===== src/rtl/encode_riscv_pkg.sv =====
// encode_riscv_pkg: uop opcode enum, RISC-V opcode/CSR constants and field helpers,
// shared by encode_riscv and the co-simulation checker.
package encode_riscv_pkg;
  localparam int M_WIDTH = 64;
  typedef enum logic [5:0] {
    OP_ADDU, OP_SUBU, OP_SLL, OP_SLT, OP_SLTU, OP_XOR, OP_SRL, OP_SRA, OP_OR, OP_AND,
    OP_MUL, OP_MULH, OP_MULHSU, OP_MULHU, OP_DIV, OP_DIVU, OP_REM, OP_REMU,
    OP_ADDI, OP_SLTI, OP_SLTIU, OP_XORI, OP_ORI, OP_ANDI, OP_SLLI, OP_SRLI, OP_SRAI,
    OP_LB, OP_LH, OP_LW, OP_LD, OP_LBU, OP_LHU, OP_LWU,
    OP_SB, OP_SH, OP_SW, OP_SD,
    OP_BEQ, OP_BNE, OP_BLT, OP_BGE, OP_BLTU, OP_BGEU,
    OP_J, OP_JAL, OP_JR, OP_RET, OP_JALR, OP_LUI, OP_AUIPC,
    OP_NOP, OP_BREAK, OP_MONITOR,
    OP_RDCYCLE, OP_RDINSTRET, OP_RDBRANCH, OP_RDCYCLEH, OP_RDINSTRETH, OP_RDFAULTEDBRANCH,
    OP_II
  } opcode_t;
  typedef enum logic [2:0] {FMT_R, FMT_I, FMT_S, FMT_B, FMT_J, FMT_U, FMT_NONE} fmt_t;
  localparam logic [6:0] OPC_OP = 7'h33, OPC_OP_IMM = 7'h13, OPC_LOAD = 7'h03, OPC_STORE = 7'h23;
  localparam logic [6:0] OPC_BRANCH = 7'h63, OPC_JAL = 7'h6f, OPC_JALR = 7'h67;
  localparam logic [6:0] OPC_LUI = 7'h37, OPC_AUIPC = 7'h17, OPC_SYSTEM = 7'h73;
  localparam logic [11:0] CSR_CYCLE = 12'hc00, CSR_INSTRET = 12'hc02, CSR_BRANCH = 12'hc03;
  localparam logic [11:0] CSR_CYCLEH = 12'hc80, CSR_INSTRETH = 12'hc82, CSR_FAULTEDBRANCH = 12'hc04;

  // decode hands these ops a pc-relative target instead of an offset
  function automatic logic pc_rel(input opcode_t op);
    return op inside {[OP_BEQ:OP_BGEU], OP_J, OP_JAL, OP_AUIPC};
  endfunction

  function automatic logic [2:0] funct3(input opcode_t op);
    case (op)
      OP_SLL, OP_MULH, OP_SLLI, OP_LH, OP_SH, OP_BNE: return 3'd1;
      OP_SLT, OP_MULHSU, OP_SLTI, OP_LW, OP_SW, OP_RDCYCLE, OP_RDINSTRET, OP_RDBRANCH,
      OP_RDCYCLEH, OP_RDINSTRETH, OP_RDFAULTEDBRANCH: return 3'd2;
      OP_SLTU, OP_MULHU, OP_SLTIU, OP_LD, OP_SD: return 3'd3;
      OP_XOR, OP_DIV, OP_XORI, OP_LBU, OP_BLT: return 3'd4;
      OP_SRL, OP_SRA, OP_DIVU, OP_SRLI, OP_SRAI, OP_LHU, OP_BGE: return 3'd5;
      OP_OR, OP_REM, OP_ORI, OP_LWU, OP_BLTU: return 3'd6;
      OP_AND, OP_REMU, OP_ANDI, OP_BGEU: return 3'd7;
      default: return 3'd0;
    endcase
  endfunction

  function automatic logic [11:0] csr_addr(input opcode_t op);
    return op == OP_RDCYCLE ? CSR_CYCLE : op == OP_RDINSTRET ? CSR_INSTRET :
           op == OP_RDBRANCH ? CSR_BRANCH : op == OP_RDCYCLEH ? CSR_CYCLEH :
           op == OP_RDINSTRETH ? CSR_INSTRETH : CSR_FAULTEDBRANCH;
  endfunction

  function automatic logic fits_signed(input logic [M_WIDTH-1:0] v, input int unsigned n);
    logic [M_WIDTH-1:0] s;
    s = M_WIDTH'($signed(v) >>> (n - 1));
    return s == '0 || s == '1;
  endfunction
endpackage


===== src/rtl/encode_riscv_if.sv =====
// encode_riscv_if: uop input stream, trace record output stream and status of encode_riscv.
interface encode_riscv_if;
  import encode_riscv_pkg::*;
  logic mode64;
  logic in_valid, in_ready;
  opcode_t in_op;
  logic [4:0] in_rd, in_rs1, in_rs2;
  logic [M_WIDTH-1:0] in_imm, in_pc;
  logic out_valid, out_ready, out_unenc;
  logic [M_WIDTH-1:0] out_pc;
  logic [31:0] out_insn, unenc_count;
  modport slave (
    input mode64, in_valid, in_op, in_rd, in_rs1, in_rs2, in_imm, in_pc, out_ready,
    output in_ready, out_valid, out_pc, out_insn, out_unenc, unenc_count
  );
  modport master (
    output mode64, in_valid, in_op, in_rd, in_rs1, in_rs2, in_imm, in_pc, out_ready,
    input in_ready, out_valid, out_pc, out_insn, out_unenc, unenc_count
  );
endinterface


===== src/rtl/encode_riscv_trace_fifo.sv =====
// encode_riscv_trace_fifo: valid/ready FIFO with wrap-bit pointers and occupancy count;
// when empty the output shows the last popped entry.
module encode_riscv_trace_fifo #(
  parameter int WIDTH = 8,
  parameter int DEPTH = 4,
  localparam int AW = $clog2(DEPTH)
) (
  input  logic             clk_i,
  input  logic             rst_i,
  input  logic             push_i,
  input  logic [WIDTH-1:0] data_i,
  input  logic             pop_i,
  output logic             valid_o,
  output logic [WIDTH-1:0] data_o,
  output logic [AW:0]      count_o
);
  logic [WIDTH-1:0] mem_q [DEPTH];
  logic [AW:0] wr_q, rd_q;
  logic [AW-1:0] rd_idx;

  assign count_o = wr_q - rd_q;
  assign valid_o = wr_q != rd_q;
  assign rd_idx = valid_o ? rd_q[AW-1:0] : rd_q[AW-1:0] - AW'(1);
  assign data_o = mem_q[rd_idx];

  always_ff @(posedge clk_i) begin
    if (rst_i) begin
      wr_q <= '0;
      rd_q <= '0;
    end else begin
      if (push_i) wr_q <= wr_q + (AW+1)'(1);
      if (pop_i && valid_o) rd_q <= rd_q + (AW+1)'(1);
    end
    if (push_i && !rst_i) mem_q[wr_q[AW-1:0]] <= data_i;
  end
endmodule


===== src/rtl/encode_riscv.sv =====
// encode_riscv: re-encodes retired uops into RV32/RV64 base+M words behind a credit-gated trace FIFO.
// Define ENCODE_TRACE_RANGE_CHECK_EN to flag offsets that do not fit their immediate field.
module encode_riscv
  import encode_riscv_pkg::*;
#(
  parameter int FIFO_DEPTH = 4
) (
  input logic           clk,
  input logic           reset,
  encode_riscv_if.slave bus
);
  localparam int CW = $clog2(FIFO_DEPTH);
  localparam int RW = M_WIDTH + 33;
  logic e0_valid_q, mode64_q, accept, range_ok, unenc;
  opcode_t op_q;
  logic [4:0] rd_q, rs1_q, rs2_q, rd_e, rs1_e;
  logic [M_WIDTH-1:0] pc_q, off_q, off_d, diff;
  logic [CW:0] count;
  fmt_t fmt;
  logic [6:0] opc, f7;
  logic [2:0] f3;
  logic [11:0] imm_i;
  logic [5:0] shamt;
  logic [31:0] insn, unenc_count_q;
  logic [RW-1:0] rec_out;

  // credit from registered state only, so out_ready never reaches in_ready combinationally
  assign bus.in_ready = !reset && (int'(count) + int'(e0_valid_q) < FIFO_DEPTH);
  assign accept = bus.in_valid && bus.in_ready;
  assign diff = bus.in_imm - bus.in_pc;
  assign off_d = !pc_rel(bus.in_op) ? bus.in_imm :
                 bus.mode64 ? diff : {{32{diff[31]}}, diff[31:0]};

  always_ff @(posedge clk) begin
    if (reset) begin
      e0_valid_q <= 1'b0;
      unenc_count_q <= '0;
    end else begin
      e0_valid_q <= accept;
      if (e0_valid_q && unenc && unenc_count_q != '1) unenc_count_q <= unenc_count_q + 32'd1;
    end
    if (accept) begin
      op_q <= bus.in_op;
      rd_q <= bus.in_rd;
      rs1_q <= bus.in_rs1;
      rs2_q <= bus.in_rs2;
      pc_q <= bus.in_pc;
      off_q <= off_d;
      mode64_q <= bus.mode64;
    end
  end

  assign f3 = funct3(op_q);
  assign f7 = op_q inside {OP_SUBU, OP_SRA, OP_SRAI} ? 7'h20 :
              op_q inside {[OP_MUL:OP_REMU]} ? 7'h01 : 7'h00;
  assign shamt = mode64_q ? off_q[5:0] : {1'b0, off_q[4:0]};

  always_comb begin
    fmt = FMT_I;
    opc = OPC_OP_IMM;
    rd_e = rd_q;
    rs1_e = rs1_q;
    imm_i = off_q[11:0];
    if (op_q inside {[OP_ADDU:OP_REMU]}) begin
      fmt = FMT_R;
      opc = OPC_OP;
    end else if (op_q inside {[OP_SLLI:OP_SRAI]}) imm_i = {f7, 5'd0} | {6'd0, shamt};
    else if (op_q inside {[OP_LB:OP_LWU]}) opc = OPC_LOAD;
    else if (op_q inside {[OP_SB:OP_SD]}) begin
      fmt = FMT_S;
      opc = OPC_STORE;
    end else if (op_q inside {[OP_BEQ:OP_BGEU]}) begin
      fmt = FMT_B;
      opc = OPC_BRANCH;
    end else if (op_q inside {OP_J, OP_JAL}) begin
      fmt = FMT_J;
      opc = OPC_JAL;
      rd_e = op_q == OP_J ? 5'd0 : rd_q;
    end else if (op_q inside {[OP_JR:OP_JALR]}) begin
      opc = OPC_JALR;
      rd_e = op_q == OP_JALR ? rd_q : 5'd0;
    end else if (op_q inside {OP_LUI, OP_AUIPC}) begin
      fmt = FMT_U;
      opc = op_q == OP_LUI ? OPC_LUI : OPC_AUIPC;
    end else if (op_q inside {[OP_NOP:OP_MONITOR]}) begin
      opc = op_q == OP_NOP ? OPC_OP_IMM : OPC_SYSTEM;
      rd_e = 5'd0;
      rs1_e = 5'd0;
      imm_i = {11'd0, op_q == OP_MONITOR};
    end else if (op_q inside {[OP_RDCYCLE:OP_RDFAULTEDBRANCH]}) begin
      opc = OPC_SYSTEM;
      rs1_e = 5'd0;
      imm_i = csr_addr(op_q);
    end else if (!(op_q inside {[OP_ADDI:OP_ANDI]})) fmt = FMT_NONE;
  end

  assign insn = fmt == FMT_R ? {f7, rs2_q, rs1_q, f3, rd_q, opc} :
                fmt == FMT_S ? {off_q[11:5], rs2_q, rs1_q, f3, off_q[4:0], opc} :
                fmt == FMT_B ? {off_q[12], off_q[10:5], rs2_q, rs1_q, f3, off_q[4:1], off_q[11], opc} :
                fmt == FMT_J ? {off_q[20], off_q[10:1], off_q[11], off_q[19:12], rd_e, opc} :
                fmt == FMT_U ? {off_q[31:12], rd_q, opc} :
                fmt == FMT_I ? {imm_i, rs1_e, f3, rd_e, opc} : 32'd0;

`ifdef ENCODE_TRACE_RANGE_CHECK_EN
  logic imm_off;
  assign imm_off = op_q inside {[OP_ADDI:OP_ANDI], [OP_LB:OP_LWU], [OP_JR:OP_JALR]};
  assign range_ok = fmt == FMT_B ? fits_signed(off_q, 13) && !off_q[0] :
                    fmt == FMT_J ? fits_signed(off_q, 21) && !off_q[0] :
                    fmt == FMT_S || imm_off ? fits_signed(off_q, 12) : 1'b1;
  a_range: assert property (@(posedge clk) disable iff (reset) e0_valid_q |-> range_ok);
`else
  logic unused_off;
  assign unused_off = ^off_q[M_WIDTH-1:32];
  assign range_ok = 1'b1;
`endif

  assign unenc = fmt == FMT_NONE || !range_ok;

  encode_riscv_trace_fifo #(.WIDTH(RW), .DEPTH(FIFO_DEPTH)) u_fifo (
    .clk_i(clk),
    .rst_i(reset),
    .push_i(e0_valid_q),
    .data_i({pc_q, unenc ? 32'd0 : insn, unenc}),
    .pop_i(bus.out_ready),
    .valid_o(bus.out_valid),
    .data_o(rec_out),
    .count_o(count)
  );

  assign bus.out_pc = rec_out[RW-1:33];
  assign bus.out_insn = rec_out[32:1];
  assign bus.out_unenc = rec_out[0];
  assign bus.unenc_count = unenc_count_q;
endmodule


===== src/flat_wrapper.sv =====
// flat-port wrapper written by rule: the top's interface ports become plain ports
module encode_riscv_flat import encode_riscv_pkg::*;
#(
  parameter int FIFO_DEPTH = 4
)
  (clk, reset, bus_mode64, bus_in_valid, bus_in_op, bus_in_rd, bus_in_rs1, bus_in_rs2, bus_in_imm, bus_in_pc, bus_out_ready, bus_in_ready, bus_out_valid, bus_out_pc, bus_out_insn, bus_out_unenc, bus_unenc_count);
  encode_riscv_if bus_i ();
  input logic clk;
  input logic reset;
  input wire logic [$bits(bus_i.mode64)-1:0] bus_mode64;
  input wire logic [$bits(bus_i.in_valid)-1:0] bus_in_valid;
  input wire logic [$bits(bus_i.in_op)-1:0] bus_in_op;
  input wire logic [$bits(bus_i.in_rd)-1:0] bus_in_rd;
  input wire logic [$bits(bus_i.in_rs1)-1:0] bus_in_rs1;
  input wire logic [$bits(bus_i.in_rs2)-1:0] bus_in_rs2;
  input wire logic [$bits(bus_i.in_imm)-1:0] bus_in_imm;
  input wire logic [$bits(bus_i.in_pc)-1:0] bus_in_pc;
  input wire logic [$bits(bus_i.out_ready)-1:0] bus_out_ready;
  output wire logic [$bits(bus_i.in_ready)-1:0] bus_in_ready;
  output wire logic [$bits(bus_i.out_valid)-1:0] bus_out_valid;
  output wire logic [$bits(bus_i.out_pc)-1:0] bus_out_pc;
  output wire logic [$bits(bus_i.out_insn)-1:0] bus_out_insn;
  output wire logic [$bits(bus_i.out_unenc)-1:0] bus_out_unenc;
  output wire logic [$bits(bus_i.unenc_count)-1:0] bus_unenc_count;
  assign bus_i.mode64 = bus_mode64;
  assign bus_i.in_valid = bus_in_valid;
  assign bus_i.in_op = bus_in_op;
  assign bus_i.in_rd = bus_in_rd;
  assign bus_i.in_rs1 = bus_in_rs1;
  assign bus_i.in_rs2 = bus_in_rs2;
  assign bus_i.in_imm = bus_in_imm;
  assign bus_i.in_pc = bus_in_pc;
  assign bus_i.out_ready = bus_out_ready;
  assign bus_in_ready = bus_i.in_ready;
  assign bus_out_valid = bus_i.out_valid;
  assign bus_out_pc = bus_i.out_pc;
  assign bus_out_insn = bus_i.out_insn;
  assign bus_out_unenc = bus_i.out_unenc;
  assign bus_unenc_count = bus_i.unenc_count;
  encode_riscv #(.FIFO_DEPTH(FIFO_DEPTH)) u_core (.clk(clk), .reset(reset), .bus(bus_i));
endmodule

===== config.mk =====
export PLATFORM = asap7
export DESIGN_NAME = encode_riscv_flat
export DESIGN_NICKNAME = d
export VERILOG_FILES = /design/src/rtl/encode_riscv_pkg.sv /design/src/rtl/encode_riscv_if.sv /design/src/rtl/encode_riscv_trace_fifo.sv /design/src/rtl/encode_riscv.sv /design/src/flat_wrapper.sv
export SDC_FILE = /design/constraint.sdc
export NUM_CORES = 1
export LEC_CHECK = 0
export BUFFER_PORTS_ARGS = -buffer_cell BUFx3_ASAP7_75t_R
export CAP_MARGIN = 30
export CORE_UTILIZATION = 35
export CORNER = WC
export CTS_CLUSTER_DIAMETER = 40
export DETAILED_ROUTE_END_ITERATION = 10
export GPL_ROUTABILITY_DRIVEN = 1
export GPL_TIMING_DRIVEN = 0
export HOLD_SLACK_MARGIN = 12.0
export PLACE_DENSITY_LB_ADDON = 0.25
export SLEW_MARGIN = 20
export SYNTH_ARGS = -nofsm -noshare
export SYNTH_HDL_FRONTEND = slang
export SYNTH_HIERARCHICAL = 1
export SYNTH_MINIMUM_KEEP_SIZE = 0
export SYNTH_SLANG_ARGS = --single-unit

===== constraint.sdc =====
# times in ps, capacitances in fF
create_clock -name clk -period 1160 [get_ports clk]
set_clock_uncertainty 20 [all_clocks]
set_input_delay 174 -clock clk [delete_from_list [all_inputs] [get_ports clk]]
set_output_delay 174 -clock clk [all_outputs]
set_load 3 [all_outputs]

==> metrics.txt, run 1 <==
crit share post-route 0.940; Arr. time, crit path 897 ps; Final ANT Viol Nets 0; R2R Path End u_core/f3[1]$_DFF_P_; syn_area_per_cell 0.119 µm²; critical-path cell list BUFx3 -> INVx3 -> BUFx6f -> BUFx4f -> BUFx4f -> FAx1 -> INVx1 -> NAND2x1 -> OA211x2 -> BUFx2 -> BUFx2 -> BUFx2 -> BUFx3; leakage power 6680 nW; cts hold-fix bufs 0; WL/cell 3.17 µm; Critical path buffers and inverters 10; delay of the slowest cell on the worst path 95 ps; delay-heaviest family, CP buffers and inverters; DRT Wirelength 15400 µm; Synth Warn # 34; I/O Pins 285; Worst Hold Class in -> reg; share of cells above drive strength 1 0.287; syn_nets 4354; vias in the first global route 34.0k; initial drt markers 747; Site Rows 139; n_diodes 0; Via Count 39.0k; Crit Path Class reg -> out; post-layout min period 1091 ps; setup bufs post-CTS 0; port bufs 249; CTS Buf Count 34; reg2reg path depth 18; WHS 46.9 ps; Placed Cells 4795; CTS tree built; die height 39.8 µm; sink of the worst hold path u_core/rd_q[0]$_DFFE_PP_; Remaining Overflow, GRT 0; Via density 8.03; top_reg_cell synth DFFHQNx1; Crit-path slowest cell DFFHQNx1; Post-Syn Instances 4198; H-tree depth 2; Worst setup EP type primary output; ys async rst share 0; Tot Pwr 2.24 mW; sequential element share of the synthesized area 0.320; placer congestion estimate 0.610; R2R Path Start u_core/u_fifo/wr_q[1]$_SDFFE_PP0P_; final setup violating endpoints 0; routed wl M4 1380 µm; maximum VDD drop 1.30 mV; 1st-pass router iterations 4; initial core utilization 0.353; fin cells 4856; Synth cell types 51; HP Start bus_in_rd[0]; RSZ-0062 raised after global routing false; DP HPWL 11900 µm; M3 Routed Length 7340 µm; worst path required time 966 ps; die width 39.8 µm; wl on M2 6160 µm; PwrDens 4100 mW/mm²; root buf cell BUFx8; fin nets 4639; final setup TNS 0 ps; CP Launch Type flop; first-pass GRT wire length 21600 µm; slew margin rel. 0.518; cell taking the most area after synthesis DFFHQNx1; Final Util 0.385; f_max 0.917 GHz; Worst-path clk slew 26 ps; Worst Max-Slew Pin Slew 154 ps; Seq cells post-synth 548; total of max-cap violations 0; post-synth top area share 0.320; commonest non-fill, non-tap cell in the layout AO21x1; Reg2Reg Setup Slack 177 ps; worst skew pair latency 139 ps; synthesized area 500 µm²; status finished clean; Total GRT Usage 0.112; max-slew violations 0; drt drc 0; area grow syn2layout 9.24%; post-CTS resize count 0; Critical Path Most Common Cell BUFx2; Area contributors post-synth DFFHQNx1 32%, AO21x1 14%, NAND2x1 10%, NOR2x1 5.7%, AO211x2 4.7%; CP max FO 10; maximum root-to-sink buffer count 3; core area 0.00142 mm²; most frequent cells in the layout 808 x AO21x1, 574 x NAND2x1, 548 x DFFHQNx1; largest net degree at the start of global routing 25; CTS Sinks 548; hold path depth 2; final hold violations 0; die area 0.00158 mm²
==> routing by layer <==
metal,track usage,vias up,part of all wire
M1,-,15000,-
M2,0.264,21500,0.40
M3,0.226,2264,0.48
M4,0.0308,289,0.089
M5,0.0238,6,0.032
M6,0,2,0.00045
M7,0.00105,-,0.0011
==> metrics by stage <==
stage                     cell area, µm²  worst slack (ps)
after floorplan                      500               322
after global placement               532               191
after detailed placement             532               187
after CTS                            546              49.8
after global routing                 546              21.0
final                                546              69.4
==> power by group <==
group / total, mW / internal, mW / switching, mW / leakage [nW]
Clock: 0.353 / 0.187 / 0.167 / 296
Combinational: 1.04 / 0.493 / 0.543 / 4680
Sequential: 0.844 / 0.715 / 0.128 / 1710
==> worst max path at each step <==
stage | start | end | slack, ps | cells past startpoint
CTS | u_core/u_fifo/wr_q[1]$_SDFFE_PP0P_ | bus_in_ready | 50 | 13
detailed placement | u_core/u_fifo/wr_q[1]$_SDFFE_PP0P_ | u_core/f3[1]$_DFF_P_ | 187 | 19
global placement | u_core/u_fifo/wr_q[1]$_SDFFE_PP0P_ | u_core/f3[1]$_DFF_P_ | 191 | 19
finish | u_core/u_fifo/wr_q[1]$_SDFFE_PP0P_ | bus_in_ready | 69 | 13
floorplan | u_core/u_fifo/wr_q[1]$_SDFFE_PP0P_ | u_core/f3[1]$_DFF_P_ | 322 | 18
global route | u_core/u_fifo/wr_q[1]$_SDFFE_PP0P_ | bus_in_ready | 21 | 13
==> area by class of cell <==
type | count | area, µm²
fill | 6974 | 871
multi-input combinational | 2895 | 295
sequential | 548 | 160
buffer | 375 | 28.6
timing repair buffer | 249 | 21.8
inverter | 380 | 16.7
clock buffer | 48 | 12.8
tap | 348 | 10.1
clock inverter | 13 | 1.43
==> sequential cells by signal (all words and copies together), names as in the netlist <==
| register | count |
|---|---|
| u_core/bus.unenc_count | 32 |
| u_core/e0_valid_q | 1 |
| u_core/f3 | 3 |
| u_core/mode64_q | 1 |
| u_core/off_q | 32 |
| u_core/op_q | 6 |
| u_core/pc_q | 64 |
| u_core/rd_q | 5 |
| u_core/rs1_q | 5 |
| u_core/rs2_q | 5 |
| u_core/u_fifo/mem_q | 388 |
| u_core/u_fifo/rd_q | 3 |
| u_core/u_fifo/wr_q | 3 |
==> logic make-up (layout without fill, tap and decap cells) <==
logic type               Yosys count  in the layout  synth area share
buffers and inverters            755           1065            0.0908
AND/OR/NAND/NOR                 1588           1588             0.290
adder cells (fa/ha/maj)           29             29           0.00791
flip-flops                       548            548             0.320
AO/OA/AOI/OAI                   1194           1194             0.265
XOR/XNOR                          84             84            0.0270
==> worst register-to-register path, delay by kind of cell, from the launching register on <==
kind,cells,stage delay (ps)
flip-flops,1,95
AND/OR/NAND/NOR,3,93
adder cells (fa/ha/maj),1,72
buffers and inverters,8,386
AO/OA/AOI/OAI,6,302
==> Yosys cell counts (24+ instances only) <==
master and count:
NAND2x1 574, BUFx2 315, OR4x1 210, AND4x1 113, AO21x1 808, DFFHQNx1 548
AND3x1 120, AO33x2 97, OA21x2 59, OR3x1 43, INVx1 375, XNOR2x2 74
NOR2x1 328, AND2x2 157, BUFx3 51, AO211x2 101, OAI21x1 24, MAJx2 27
Note: power is estimated with default switching activity, not from simulation.
==> inputs of run 2 (changes only) <==
--- a/config.mk
+++ b/config.mk
@@ -18,6 +18,4 @@
 export SLEW_MARGIN = 20
 export SYNTH_ARGS = -nofsm -noshare
 export SYNTH_HDL_FRONTEND = slang
-export SYNTH_HIERARCHICAL = 1
-export SYNTH_MINIMUM_KEEP_SIZE = 0
 export SYNTH_SLANG_ARGS = --single-unit
==> metrics.txt, run 2 <==
root buf cell BUFx8 (unchanged); crit share post-route 0.927 (was 0.940); Worst setup EP type primary output (unchanged); syn_area_per_cell 0.130 µm² (was 0.119 µm²); die area 0.00128 mm² (was 0.00158 mm²); HP Start bus_in_rs1[4] (was bus_in_rd[0]); syn_nets 3243 (was 4354); CP Launch Type flop (unchanged); critical-path cell list BUFx2 -> INVx1 -> OA211x2 -> BUFx2 -> NAND2x1 -> OAI21x1 -> BUFx2 -> BUFx2 -> OA211x2 -> AO21x1 -> BUFx2 -> BUFx3 (was BUFx3 -> INVx3 -> BUFx6f -> BUFx4f -> BUFx4f -> FAx1 -> INVx1 -> NAND2x1 -> OA211x2 -> BUFx2 -> BUFx2 -> BUFx2 -> BUFx3); Internal Power 1.13 mW (was 1.39 mW); I/O Pins 285 (unchanged); Worst Max-Slew Pin Slew 244 ps (was 154 ps); max reg flops 384 (was 388); combinational fraction of design power 0.358 (was 0.465); Remaining Overflow, GRT 0 (unchanged); Via Count 27.8k (was 39.0k); most frequent cells in the layout 544 x DFFHQNx1, 324 x NAND2x1, 289 x AND2x2 (was 808 x AO21x1, 574 x NAND2x1, 548 x DFFHQNx1); final setup TNS 0 ps (unchanged); final setup violating endpoints 0 (unchanged); sequential element share of the synthesized area 0.396 (was 0.320); placer congestion estimate 0.569 (was 0.610); Seq cells post-synth 544 (was 548); delay of the slowest cell on the worst path 95 ps (about the same); Reg area 159 µm² (was 160 µm²); Fillers 5642 (was 6974); CTS Sinks 544 (was 548); largest net degree at the start of global routing 24 (was 25); maximum VDD drop 1.28 mV (was 1.30 mV); post-layout min period 1076 ps (was 1091 ps); Design Area, Final 445 µm² (was 546 µm²); hold path depth 2 (unchanged); worst skew pair latency 135 ps (was 139 ps); core area 0.00113 mm² (was 0.00142 mm²); CTS tree built (unchanged); commonest non-fill, non-tap cell in the layout DFFHQNx1 (was AO21x1); sink of the worst hold path u_core.rs1_q[4]$_DFFE_PP_ (was u_core/rd_q[0]$_DFFE_PP_); total of max-cap violations 0 (unchanged); RSZ-0062 raised after global routing false (unchanged); final hold violations 0 (unchanged); CP max FO 10 (unchanged); drt drc 0 (unchanged); Crit Path Class reg -> out (unchanged); area grow syn2layout 11.3% (was 9.24%); cts hold-fix bufs 0 (unchanged); vias in the first global route 24.7k (was 34.0k); DRT Wirelength 10400 µm (was 15400 µm); share of cells above drive strength 1 0.410 (was 0.287); maximum root-to-sink buffer count 3 (unchanged); R2R Path End u_core.bus.unenc_count[17]$_SDFFE_PP0P_ (was u_core/f3[1]$_DFF_P_); die width 35.8 µm (was 39.8 µm); Crit-path slowest cell DFFHQNx1 (unchanged); slew margin rel. 0.238 (was 0.518); multi-input logic area 216 µm² (was 295 µm²); PwrDens 3760 mW/mm² (was 4100 mW/mm²); part of the power in registers 0.434 (was 0.377); critical path depth 12 (was 13); reg2reg path depth 12 (was 18); most common cell in the netlist DFFHQNx1 (was AO21x1); fin nets 3526 (was 4639); WHS 49.0 ps (was 46.9 ps); Sw Share 0.324 (was 0.374); leakage power 5540 nW (was 6680 nW); n_diodes 0 (unchanged); Post-Syn Instances 3088 (was 4198); delay-heaviest family, CP buffers and inverters (unchanged); post-synth top area share 0.396 (was 0.320); WL/cell 2.80 µm (was 3.17 µm); synthesized area 400 µm² (was 500 µm²); initial core utilization 0.354 (was 0.353); Worst Hold Class in -> reg (unchanged); port bufs 247 (was 249); first-pass GRT wire length 15000 µm (was 21600 µm); die height 35.8 µm (was 39.8 µm); Synth Warn # 1 (was 34); Clk network pwr share 0.208 (was 0.158); Final ANT Viol Nets 0 (unchanged); placed cell area 431 µm² (was 532 µm²); top_reg_cell synth DFFHQNx1 (unchanged); f_max 0.930 GHz (was 0.917 GHz); cell taking the most area after synthesis DFFHQNx1 (unchanged); H-tree depth 2 (unchanged); initial drt markers 616 (was 747); status finished clean (unchanged); worst path required time 966 ps (about the same); synth cell count leaders 544 x DFFHQNx1, 324 x NAND2x1, 289 x AND2x2, 262 x AO21x1, 231 x AOI21x1 (was 808 x AO21x1, 574 x NAND2x1, 548 x DFFHQNx1, 375 x INVx1, 328 x NOR2x1); setup bufs post-CTS 0 (unchanged); R2R Path Start u_core.op_q[3]$_DFFE_PP_ (was u_core/u_fifo/wr_q[1]$_SDFFE_PP0P_); Reg2Reg Setup Slack 422 ps (was 177 ps); post-CTS resize count 0 (unchanged); Synth cell types 44 (was 51); Critical path buffers and inverters 7 (was 10); Arr. time, crit path 882 ps (was 897 ps); Psw 0.543 mW (was 0.837 mW); Worst-path clk slew 25 ps (was 26 ps); Via density 7.50 (was 8.03); CTS Buf Count 34 (unchanged); ys async rst share 0 (unchanged); DP HPWL 7910 µm (was 11900 µm); Total GRT Usage 0.0954 (was 0.112); 1st-pass router iterations 6 (was 4); Site Rows 124 (was 139); Area contributors post-synth DFFHQNx1 40%, NAND2x1 7.1%, AOI21x1 6.7%, AND2x2 6.3%, AO21x1 5.7% (was DFFHQNx1 32%, AO21x1 14%, NAND2x1 10%, NOR2x1 5.7%, AO211x2 4.7%); max-slew violations 0 (unchanged); Critical Path Most Common Cell BUFx2 (unchanged)
-- run 2: changes by cell type in the layout (fill, tap and decap cells not counted), sizes merged, moves of 130 or more --
| cell | change |
|---|---|
| OA21 | +146 |
| OR4 | -188 |
| AOI21 | +214 |
| NAND2 | -253 |
| NOR2 | -209 |
| AND2 | +130 |
| INV | -165 |
| BUF | -165 |
| AO21 | -547 |
-- run 2: kinds of logic (layout without fill, tap and decap cells) --
| family | after synthesis | in the layout | share of synthesized area |
|---|---|---|---|
| adder cells (fa/ha/maj) | 29 | 29 | 0.00969 |
| flip-flops | 544 | 544 | 0.396 |
| AO/OA/AOI/OAI | 1008 | 1008 | 0.276 |
| buffers and inverters | 430 | 736 | 0.0635 |
| AND/OR/NAND/NOR | 995 | 995 | 0.221 |
| XOR/XNOR | 82 | 82 | 0.0329 |
-- run 2: metal layers --
metal  up-vias  routed length, µm  global-route usage
M7           -                  0                   0
M1       10900                  -                   -
M5           2                301              0.0180
M4         210                768              0.0189
M2       15500               4460               0.240
M3        1222               4840               0.187
M6           0                  3                   0
-- run 2: worst max path at each step --
stage	to	startpoint	slack [ps]
6_report	bus_out_insn[1]	u_core.u_fifo.wr_q[0]$_SDFFE_PP0P_	84
5_1_grt	bus_out_insn[1]	u_core.u_fifo.wr_q[0]$_SDFFE_PP0P_	38
4_1_cts	bus_out_insn[1]	u_core.u_fifo.wr_q[0]$_SDFFE_PP0P_	69
3_5_place_dp	bus_out_insn[1]	u_core.u_fifo.wr_q[0]$_SDFFE_PP0P_	223
3_3_place_gp	bus_out_insn[1]	u_core.u_fifo.wr_q[0]$_SDFFE_PP0P_	221
2_1_floorplan	bus_out_insn[1]	u_core.u_fifo.wr_q[0]$_SDFFE_PP0P_	362
-- run 2: power by group through the flow --
stage | clock network [mW] | logic, mW | registers (mW)
after floorplan | 0 | 0.465 | 0.727
after global placement | 0 | 0.601 | 0.742
after detailed placement | 0 | 0.603 | 0.742
after CTS | 0.352 | 0.605 | 0.727
after global routing | 0.366 | 0.631 | 0.734
final | 0.349 | 0.600 | 0.726
-- run 2: cell type report --
| type | instances | area share |
|---|---|---|
| Buffer | 211 | 0.0352 |
| Timing Repair Buffer | 247 | 0.0485 |
| Sequential cell | 544 | 0.356 |
| Clock inverter | 10 | 0.00328 |
| Multi-Input combinational cell | 2114 | 0.485 |
| Tap cell | 311 | 0.0204 |
| Inverter | 219 | 0.0218 |
| Clock buffer | 49 | 0.0291 |
-- run 2: through the flow --
stage / setup slack, ps / std cells / total power, mW / utilization
after floorplan: 362 / 3088 / 1.19 / -
after global placement: 221 / 3646 / 1.34 / 0.381
after detailed placement: 223 / 3646 / 1.34 / 0.381
after CTS: 68.5 / 3705 / 1.68 / 0.394
after global routing: 38.3 / 3705 / 1.73 / 0.394
final: 84.3 / 3705 / 1.67 / 0.394
-- run 2: worst reg2reg max path, stage by stage (launching register included) --
cell and delay [ps]:
DFFHQNx1 79, BUFx4f 41, OR4x1 101, NOR2x1 37
INVx2 26, AO211x2 47, OR4x1 60, BUFx3 41
OR3x1 61, OR2x2 49, OR4x1 80, OAI21x1 26
AND3x2 43
==> inputs of run 3 (changes only) <==
--- a/config.mk
+++ b/config.mk
@@ -5,8 +5,9 @@
 export SDC_FILE = /design/constraint.sdc
 export NUM_CORES = 1
 export LEC_CHECK = 0
-export BUFFER_PORTS_ARGS = -buffer_cell BUFx3_ASAP7_75t_R
+export BUFFER_PORTS_ARGS = -buffer_cell BUFx2_ASAP7_75t_R
 export CAP_MARGIN = 30
+export CORE_ASPECT_RATIO = 0.9
 export CORE_UTILIZATION = 35
 export CORNER = WC
 export CTS_CLUSTER_DIAMETER = 40
==> metrics.txt, run 3 (same netlist as run 2, synthesis figures left out) <==
core area 0.00113 mm² (about the same); Tot Pwr 1.65 mW (was 1.67 mW); post-layout min period 1070 ps (was 1076 ps); DP HPWL 7910 µm (about the same); drt drc 0 (unchanged); post-CTS resize count 0 (unchanged); Worst Max-Slew Pin Slew 248 ps (was 244 ps); n_diodes 0 (unchanged); RSZ-0062 raised after global routing false (unchanged); slew margin rel. 0.226 (was 0.238); maximum root-to-sink buffer count 3 (unchanged); initial core utilization 0.353 (was 0.354); worst skew pair latency 134 ps (was 135 ps); 1st-pass router iterations 5 (was 6); placer congestion estimate 0.585 (was 0.569); first-pass GRT wire length 15100 µm (was 15000 µm); worst path required time 966 ps (about the same); setup bufs post-CTS 0 (unchanged); Remaining Overflow, GRT 0 (unchanged); cts hold-fix bufs 0 (unchanged); maximum VDD drop 1.19 mV (was 1.28 mV); CP Launch Type flop (unchanged); crit share post-route 0.922 (was 0.927); Total GRT Usage 0.0950 (was 0.0954); commonest non-fill, non-tap cell in the layout DFFHQNx1 (unchanged); die area 0.00128 mm² (about the same); DRT Wirelength 10400 µm (about the same); Arr. time, crit path 876 ps (was 882 ps); initial drt markers 510 (was 616); largest net degree at the start of global routing 25 (was 24); max reg flops 384 (unchanged); fin cells 3688 (was 3705); CP max FO 10 (unchanged); status finished clean (unchanged); root buf cell BUFx8 (unchanged); WL/cell 2.83 µm (was 2.80 µm); Final ANT Viol Nets 0 (unchanged); Worst setup EP type primary output (unchanged); WHS 51.4 ps (was 49.0 ps); fin nets 3526 (unchanged); Worst Hold Class in -> reg (unchanged); Via Count 28.2k (was 27.8k); CTS Sinks 544 (unchanged); die height 34.1 µm (was 35.8 µm); share of cells above drive strength 1 0.410 (about the same); vias in the first global route 24.7k (about the same); final setup TNS 0 ps (unchanged); most frequent cells in the layout 544 x DFFHQNx1, 453 x BUFx2, 324 x NAND2x1 (was 544 x DFFHQNx1, 324 x NAND2x1, 289 x AND2x2); PwrDens 3750 mW/mm² (was 3760 mW/mm²); f_max 0.935 GHz (was 0.930 GHz); die width 37.6 µm (was 35.8 µm); max-slew violations 0 (unchanged); leakage power 5390 nW (was 5540 nW); Placed Cells 3631 (was 3646); Fillers 5740 (was 5642); Worst-path clk slew 24 ps (was 25 ps); CTS Buf Count 34 (unchanged); total of max-cap violations 0 (unchanged); final hold violations 0 (unchanged); area grow syn2layout 10.2% (was 11.3%); Via density 7.66 (was 7.50); H-tree depth 2 (unchanged); Site Rows 118 (was 124); final setup violating endpoints 0 (unchanged); I/O Pins 285 (unchanged); CTS tree built (unchanged); port bufs 247 (unchanged); Crit Path Class reg -> out (unchanged)
-- run 3: cell type report --
cell class	count	area, µm²	area share
Buffer	211	15.7	0.0356
Clock buffer	46	12.5	0.0284
Clock inverter	11	1.49	0.00337
Inverter	219	9.71	0.0220
Multi-Input combinational cell	2114	216	0.490
Sequential cell	544	159	0.360
Tap cell	296	8.63	0.0196
Timing Repair Buffer	247	18.0	0.0409
-- run 3: final timing paths --
path | end | depth (start not counted) | slack (ps) | start
setup / recovery | bus_out_insn[1] | 12 | 90 | u_core.u_fifo.wr_q[0]$_SDFFE_PP0P_
hold / removal | u_core.rs2_q[0]$_DFFE_PP_ | 2 | 51 | bus_in_rs2[0]
setup reg to reg | u_core.bus.unenc_count[17]$_SDFFE_PP0P_ | 12 | 415 | u_core.op_q[3]$_DFFE_PP_
hold reg to reg | u_core.u_fifo.mem_q[2][61]$_DFFE_PP_ | 1 | 56 | u_core.u_fifo.mem_q[2][61]$_DFFE_PP_
-- run 3: layer usage --
layer / vias up / routed length (µm) / global-route usage
M7: - / 0 / 0
M6: 0 / 3 / 0
M5: 2 / 284 / 0.0179
M4: 221 / 766 / 0.0181
M3: 1301 / 4800 / 0.185
M2: 15800 / 4580 / 0.241
M1: 10900 / - / -
-- run 3: worst max-delay path, cell delays in order, from the launching register on --
cell	delay (ps)
DFFHQNx1	96
BUFx2	68
INVx1	34
OA211x2	53
BUFx2	42
NAND2x1	46
OAI21x1	72
BUFx2	87
BUFx2	68
OA211x2	58
AO21x1	42
BUFx2	33
BUFx2	35
-- run 3: metrics by stage --
| step | instance area, µm² | utilization | setup slack, ps |
|---|---|---|---|
| final | 441 | 0.389 | 90.1 |
| after floorplan | 400 | - | 362 |
| after detailed placement | 427 | 0.376 | 226 |
| after global routing | 441 | 0.389 | 44.5 |
| after global placement | 427 | 0.376 | 227 |
| after CTS | 441 | 0.389 | 71.9 |
-- run 3: power breakdown --
part	total [mW]	internal [mW]	switching, mW
sequential	0.727	0.636	0.0890
clock	0.342	0.181	0.160
combinational	0.584	0.289	0.291
